$ cat config.mk
export PLATFORM = asap7
export DESIGN_NAME = csr_axil_responder
export DESIGN_NICKNAME = d
export VERILOG_FILES = /design/src/rtl/csr_axil_responder.sv
export SDC_FILE = /design/constraint.sdc
export NUM_CORES = 1
export LEC_CHECK = 0
export BUFFER_PORTS_ARGS = -buffer_cell BUFx4_ASAP7_75t_R
export CAP_MARGIN = 15
export CELL_PAD_IN_SITES_DETAIL_PLACEMENT = 1
export CELL_PAD_IN_SITES_GLOBAL_PLACEMENT = 2
export CORE_MARGIN = 2.5
export CORE_UTILIZATION = 45
export CORNER = WC
export CTS_CLUSTER_SIZE = 24
export DETAILED_ROUTE_END_ITERATION = 10
export GPL_ROUTABILITY_DRIVEN = 0
export PLACE_DENSITY = 0.9
export SYNTH_ARGS = -nofsm -noshare
export SYNTH_HDL_FRONTEND = slang
export SYNTH_SLANG_ARGS = --single-unit
$ cat constraint.sdc
# times in ps, capacitances in fF
create_clock -name clk -period 1389 [get_ports clk]
set_input_delay 277.8 -clock clk [delete_from_list [all_inputs] [get_ports clk]]
set_output_delay 277.8 -clock clk [all_outputs]
set_load 2 [all_outputs]
$ cat src/rtl/csr_axil_responder.sv
// AXI-Lite responder owning the machine-mode CSR file, trap capture and the
// mcycle/minstret counters; one read and one write transaction in flight at once.
module csr_axil_responder #(
   parameter logic [31:0] MISA_VALUE  = 32'h40000100,
   parameter logic [31:0] MHARTID     = 32'h00000000,
   parameter logic [31:0] MTVEC_RESET = 32'h00000000
) (
   input  logic        clk,
   input  logic        reset,
   input  logic [11:0] axil_csr_araddr,
   input  logic        axil_csr_arvalid,
   output logic        axil_csr_arready,
   output logic [31:0] axil_csr_rdata,
   output logic [1:0]  axil_csr_rresp,
   output logic        axil_csr_rvalid,
   input  logic        axil_csr_rready,
   input  logic [11:0] axil_csr_awaddr,
   input  logic        axil_csr_awvalid,
   output logic        axil_csr_awready,
   input  logic [31:0] axil_csr_wdata,
   input  logic        axil_csr_wvalid,
   output logic        axil_csr_wready,
   output logic [2:0]  axil_csr_bresp,
   output logic        axil_csr_bvalid,
   input  logic        axil_csr_bready,
   input  logic        trap_valid,
   input  logic [5:0]  trap_cause,
   input  logic [31:0] trap_val,
   input  logic [31:0] trap_pc,
   input  logic        retire,
   output logic [31:0] mtvec_out
);

   typedef enum logic [0:0] {R_IDLE, R_RESP} r_state_t;
   typedef enum logic [1:0] {W_IDLE, W_HAVE_A, W_HAVE_D, W_RESP} w_state_t;

   r_state_t r_state;
   w_state_t w_state;

   logic [31:0] mstatus, mie, mtvec, mscratch, mepc, mtval;
   logic [5:0]  mcause;
   logic [63:0] mcycle, minstret;

   logic [11:0] awaddr_q;
   logic [31:0] wdata_q;

   logic        rd_legal;
   logic [31:0] rd_val;

   logic        a_avail, d_avail, wr_fire, wr_ok;
   logic [11:0] wr_addr;
   logic [31:0] wr_data;

   function automatic logic csr_writable(input logic [11:0] addr);
      case (addr)
         12'h300, 12'h304, 12'h305, 12'h340, 12'h341, 12'h342, 12'h343,
         12'hB00, 12'hB80, 12'hB02, 12'hB82: return 1'b1;
         default:                            return 1'b0;
      endcase
   endfunction

   // Read decode sees the pre-edge register values, so a same-cycle write is not visible.
   always_comb begin
      rd_legal = 1'b1;
      rd_val   = 32'h0;
      case (axil_csr_araddr)
         12'h300: rd_val = mstatus;
         12'h304: rd_val = mie;
         12'h305: rd_val = mtvec;
         12'h340: rd_val = mscratch;
         12'h341: rd_val = mepc;
         12'h342: rd_val = {26'h0, mcause};
         12'h343: rd_val = mtval;
         12'h301: rd_val = MISA_VALUE;
         12'hF14: rd_val = MHARTID;
         12'hB00, 12'hC00: rd_val = mcycle[31:0];
         12'hB80, 12'hC80: rd_val = mcycle[63:32];
         12'hB02, 12'hC02: rd_val = minstret[31:0];
         12'hB82, 12'hC82: rd_val = minstret[63:32];
         default: rd_legal = 1'b0;
      endcase
   end

   always_ff @(posedge clk or negedge reset) begin
      if (!reset) begin
         r_state          <= R_IDLE;
         axil_csr_arready <= 1'b1;
         axil_csr_rvalid  <= 1'b0;
         axil_csr_rdata   <= 32'h0;
         axil_csr_rresp   <= 2'b00;
      end else begin
         case (r_state)
            R_IDLE: begin
               if (axil_csr_arvalid) begin
                  axil_csr_rdata   <= rd_val;
                  axil_csr_rresp   <= rd_legal ? 2'b00 : 2'b10;
                  axil_csr_rvalid  <= 1'b1;
                  axil_csr_arready <= 1'b0;
                  r_state          <= R_RESP;
               end
            end
            R_RESP: begin
               if (axil_csr_rready) begin
                  axil_csr_rvalid  <= 1'b0;
                  axil_csr_arready <= 1'b1;
                  r_state          <= R_IDLE;
               end
            end
            default: r_state <= R_IDLE;
         endcase
      end
   end

   // A beat is available either from its holding register or from a handshake this cycle.
   always_comb begin
      a_avail = (w_state == W_HAVE_A) || (axil_csr_awvalid && axil_csr_awready);
      d_avail = (w_state == W_HAVE_D) || (axil_csr_wvalid && axil_csr_wready);
      wr_fire = a_avail && d_avail;
      wr_addr = (w_state == W_HAVE_A) ? awaddr_q : axil_csr_awaddr;
      wr_data = (w_state == W_HAVE_D) ? wdata_q : axil_csr_wdata;
      wr_ok   = wr_fire && csr_writable(wr_addr);
   end

   always_ff @(posedge clk or negedge reset) begin
      if (!reset) begin
         w_state          <= W_IDLE;
         axil_csr_awready <= 1'b1;
         axil_csr_wready  <= 1'b1;
         axil_csr_bvalid  <= 1'b0;
         axil_csr_bresp   <= 3'b000;
         awaddr_q         <= 12'h0;
         wdata_q          <= 32'h0;
      end else if (wr_fire) begin
         w_state          <= W_RESP;
         axil_csr_awready <= 1'b0;
         axil_csr_wready  <= 1'b0;
         axil_csr_bvalid  <= 1'b1;
         axil_csr_bresp   <= wr_ok ? 3'b000 : 3'b010;
      end else begin
         case (w_state)
            W_IDLE: begin
               if (axil_csr_awvalid) begin
                  awaddr_q         <= axil_csr_awaddr;
                  axil_csr_awready <= 1'b0;
                  w_state          <= W_HAVE_A;
               end else if (axil_csr_wvalid) begin
                  wdata_q          <= axil_csr_wdata;
                  axil_csr_wready  <= 1'b0;
                  w_state          <= W_HAVE_D;
               end
            end
            W_HAVE_A, W_HAVE_D: ;
            W_RESP: begin
               if (axil_csr_bready) begin
                  axil_csr_bvalid  <= 1'b0;
                  axil_csr_awready <= 1'b1;
                  axil_csr_wready  <= 1'b1;
                  w_state          <= W_IDLE;
               end
            end
            default: w_state <= W_IDLE;
         endcase
      end
   end

   // Trap capture has priority over a colliding CSR write to the same register.
   always_ff @(posedge clk or negedge reset) begin
      if (!reset) begin
         mstatus  <= 32'h0;
         mie      <= 32'h0;
         mtvec    <= MTVEC_RESET;
         mscratch <= 32'h0;
         mepc     <= 32'h0;
         mcause   <= 6'h0;
         mtval    <= 32'h0;
         mcycle   <= 64'h0;
         minstret <= 64'h0;
      end else begin
         if (wr_ok && wr_addr == 12'h300) mstatus  <= wr_data;
         if (wr_ok && wr_addr == 12'h304) mie      <= wr_data;
         if (wr_ok && wr_addr == 12'h305) mtvec    <= wr_data;
         if (wr_ok && wr_addr == 12'h340) mscratch <= wr_data;

         if (trap_valid)                       mepc <= trap_pc & ~32'h3;
         else if (wr_ok && wr_addr == 12'h341) mepc <= wr_data & ~32'h3;

         if (trap_valid)                       mcause <= trap_cause;
         else if (wr_ok && wr_addr == 12'h342) mcause <= wr_data[5:0];

         if (trap_valid)                       mtval <= trap_val;
         else if (wr_ok && wr_addr == 12'h343) mtval <= wr_data;

         if (wr_ok && wr_addr == 12'hB00)      mcycle[31:0]  <= wr_data;
         else if (wr_ok && wr_addr == 12'hB80) mcycle[63:32] <= wr_data;
         else                                  mcycle <= mcycle + 64'd1;

         if (wr_ok && wr_addr == 12'hB02)      minstret[31:0]  <= wr_data;
         else if (wr_ok && wr_addr == 12'hB82) minstret[63:32] <= wr_data;
         else if (retire)                      minstret <= minstret + 64'd1;
      end
   end

   assign mtvec_out = mtvec;

endmodule

==> results.md <==
* Type of the worst setup path: register to register
* Leftover overflow at the end of global routing at 0
* Dominant cells by area after synthesis: DFFASRHQNx1_ASAP7_75t_R 44%, OA21x2_ASAP7_75t_R 6.1%, AO21x1_ASAP7_75t_R 5.9%
* Cell type with the highest aggregate area in the netlist: DFFASRHQNx1_ASAP7_75t_R
* Worst hold margin at 83.9 ps
* Hold violation count in the final report at 0
* CTS tree: built
* Die area at between 0.001 and 0.0015 mm2
* MaxCap Viol Count at 0
* Worst reg2reg setup slack at about 350 ps
* Primary FF master, synth: DFFASRHQNx1_ASAP7_75t_R
* Pre-antenna DRT Iters at 5
* CP required at between 1500 and 2000 ps
* Drt wl/cell at approximately 3.5 um
* Sequential cell area at approximately 160 um2
* Resized Gates After CTS at 0
* Slowest Stage Delay on Critical Path at 163 ps
* GRT Overall Usage at between 10% and 20%
* Row cnt at approximately 100
* Final total negative setup slack at 0 ps
* Count of H-tree levels built during CTS at 1
* Endpoint type of the worst setup path: register
* Reg2reg end: minstret[15]
* Number of global-route vias before repair at between 20000 and 25000
* HPWL Detailed at between 8000 and 9000 um
* Setup violation total in the final timing report at 0
* Yosys synthesis warning count at 1
* Most numerous cell in the Yosys netlist: DFFASRHQNx1_ASAP7_75t_R
* Peak clock frequency supported by timing at about 960 MHz
* Area used by multi-input combinational logic at around 170 um2
* Clock transition at the registers of the reported paths at 23 ps
* Vias at ~28000
* Total setup buffers inserted after CTS at 0
* Register-to-Register Path Depth at 9
* Syn Std Cell Area at ~350 um2
* Final net count at between 3000 and 4000
* Maximum buffer depth of the clock tree at 3
* Slowest stage cell, crit path: NAND2x1_ASAP7_75t_R
* Starting Density at 45.7%
* Class of the most critical hold timing path: register to register
* Number of top-level pins at about 210
* Tcrit/Tclk final at 74.8%
* Sequential cell area fraction in the yosys report at between 40 and 50%
* ANT cells at 0
* Arrival time of the worst setup path at between 1000 and 1500 ps
* Post-DRT Antenna Nets at 0
* Hold buffers post-CTS at 0
* Commonest cells in the netlist: 410 x DFFASRHQNx1_ASAP7_75t_R, 243 x BUFx2_ASAP7_75t_R, 240 x INVx1_ASAP7_75t_R
* Beginning of the worst register-to-register path: w_state[1]
* CTS buffer count at 26
* CTS Root Buffer Type: BUFx8_ASAP7_75t_R
* Sinks on Clock Net at between 400 and 500
* Setup repair after global routing missed its margin: no
* Proportion of synthesized flip-flops having asynchronous set or reset at 100%
* Cell count after placement at around 3200
* Run status: complete, no violations
* Fin util at just over 50%
* Vias per cell at slightly below 9
* Max rail drop VDD at slightly below 1 mV
* Global-route wire length before repair at ~16000 um
* Min cycle time layout at a little over 1000 ps
* Critical path cell sequence: INVx1, NAND2x1, OA33x2, AO211x2, OAI21x1, BUFx5, OR5x1, OA211x2, AO21x1
* Final worst clock skew at 17.8 ps
* Initial drt markers at 954
* Instance count of the mapped netlist at 2493
* Number of standard cells in the final layout excluding fillers at approximately 3200
* Die X-Extent at approximately 33 um
* Worst setup path end: minstret[15]
* Synthesized flop and latch total at 410
* Share of post-route cells with drive strength above 1 at a little over a quarter
* Power density over cell area at 1860 mW/mm2
* Distinct cell type count of the synthesized netlist at 41
* Count of input and output buffers at approximately 200
* Mean Syn Cell Area at about 0.14 um2
* Worst Path Max Fanout at 61
* Final Max Slew Viols at 0
* Total wire length at roughly 11000 um
* Fillers at between 5000 and 6000
* Floorplan Core Area at 767 um2
* Area grow syn2layout at 12.2%
* Synth top area share at 44.3%
* Pin count of the biggest net entering global routing at between 80 and 90
* Type of element launching the critical path: register
* Die outline height at approximately 33 um
* Worst slew margin relative to its limit at 13.2%
* Leakage component of the power at between 4 and 5 uW
* Actual slew at the worst max-slew pin at around 280 ps
* Worst skew pair latency at 147 ps
* Critical path origin: w_state[1]
* DRC violations left at 0
## layout make-up
cell class | count | area share [%]
Tap cell | 256 | 1.90
Tie cell | 413 | 4.59
Clock buffer | 40 | 2.64
Multi-Input combinational cell | 1594 | 42.4
Clock inverter | 8 | 0.159
Sequential cell | 410 | 39.5
Inverter | 240 | 2.67
Timing Repair Buffer | 244 | 6.22
## state kept, by name, summed over array words and instances, names as in the netlist
register	count
axil_csr_arready	1
mcause	6
mtval	32
r_state	1
axil_csr_rresp	1
axil_csr_rvalid	1
axil_csr_rdata	32
mie	32
axil_csr_bvalid	1
w_state	2
awaddr_q	12
mtvec_out	32
minstret	64
mcycle	64
axil_csr_awready	1
axil_csr_bresp	1
axil_csr_wready	1
mstatus	32
mscratch	32
mepc	30
wdata_q	32
## layer usage
layer | routed length, um | vias to the layer above | share of wire, % | GRT usage [%]
M1 | - | 9347 | - | -
M2 | 3760 | 16255 | 33 | 26.5
M3 | 5450 | 2239 | 48 | 24.4
M4 | 1560 | 244 | 14 | 4.34
M5 | 516 | 0 | 4.6 | 3.36
M6 | 0 | 0 | 0 | 0
M7 | 0 | - | 0 | 0
## through the flow
| step | instance area (um2) | setup slack (ps) | total power [uW] |
|---|---|---|---|
| final | 394 | 349 | 733 |
| after floorplan | 369 | 625 | 459 |
| after detailed placement | 383 | 390 | 509 |
| after CTS | 394 | 373 | 732 |
| after global placement | 383 | 398 | 505 |
| after global routing | 394 | 332 | 753 |
## logic make-up (layout without fill, tap and decap cells)
kind of cell              after synthesis  after routing  synth area share (%)
other                                   2            413                0.0249
xor gates and xnor gates               21             21                 0.960
AOI/OAI and AO/OA                     830            830                  27.1
and+or+nand+nor                       743            743                  19.4
DFF                                   410            410                  44.3
buffers and inverters                 487            532                  8.17
## critical path: cells and delay by family, from the launching register on
kind / cells / cell delay [ps]
DFF: 1 / 159
and+or+nand+nor: 2 / 275
AOI/OAI and AO/OA: 5 / 331
buffers and inverters: 2 / 206
## worst min-delay path by stage
| stage | depth (start not counted) | endpoint | start | slack [ps] |
|---|---|---|---|---|
| global placement | 1 | mstatus[26] | mstatus[26] | 82 |
| detailed placement | 1 | mstatus[22] | mstatus[22] | 84 |
| global route | 1 | mstatus[3] | mstatus[3] | 87 |
| floorplan | 1 | mstatus[9] | mstatus[9] | 80 |
| CTS | 1 | mstatus[22] | mstatus[22] | 84 |
| finish | 1 | mstatus[16] | mstatus[16] | 84 |
## power by group
part | switching, uW | internal, uW
Combinational | 108 | 84.8
Clock | 102 | 124
Sequential | 35.5 | 275
Total | 245 | 484
## cells in the final DEF, fill, tap and decap left out, drive strengths merged, types with 15 or more instances in the layout
cell type / instances
AND3: 75
OR4: 63
OR3: 177
NAND2: 146
OA21: 211
AOI22: 28
XOR2: 15
OAI21: 41
OA222: 64
AOI21: 31
NOR2: 126
OA211: 72
AO21: 237
OR5: 30
AO221: 30
BUF: 284
AO32: 17
OA22: 56
INV: 248
DFFASRHQN: 410
OR2: 46
AO22: 26
TIEHI: 410
AND4: 37
AND2: 32
No activity file was read; power rests on OpenSTA's default activity.
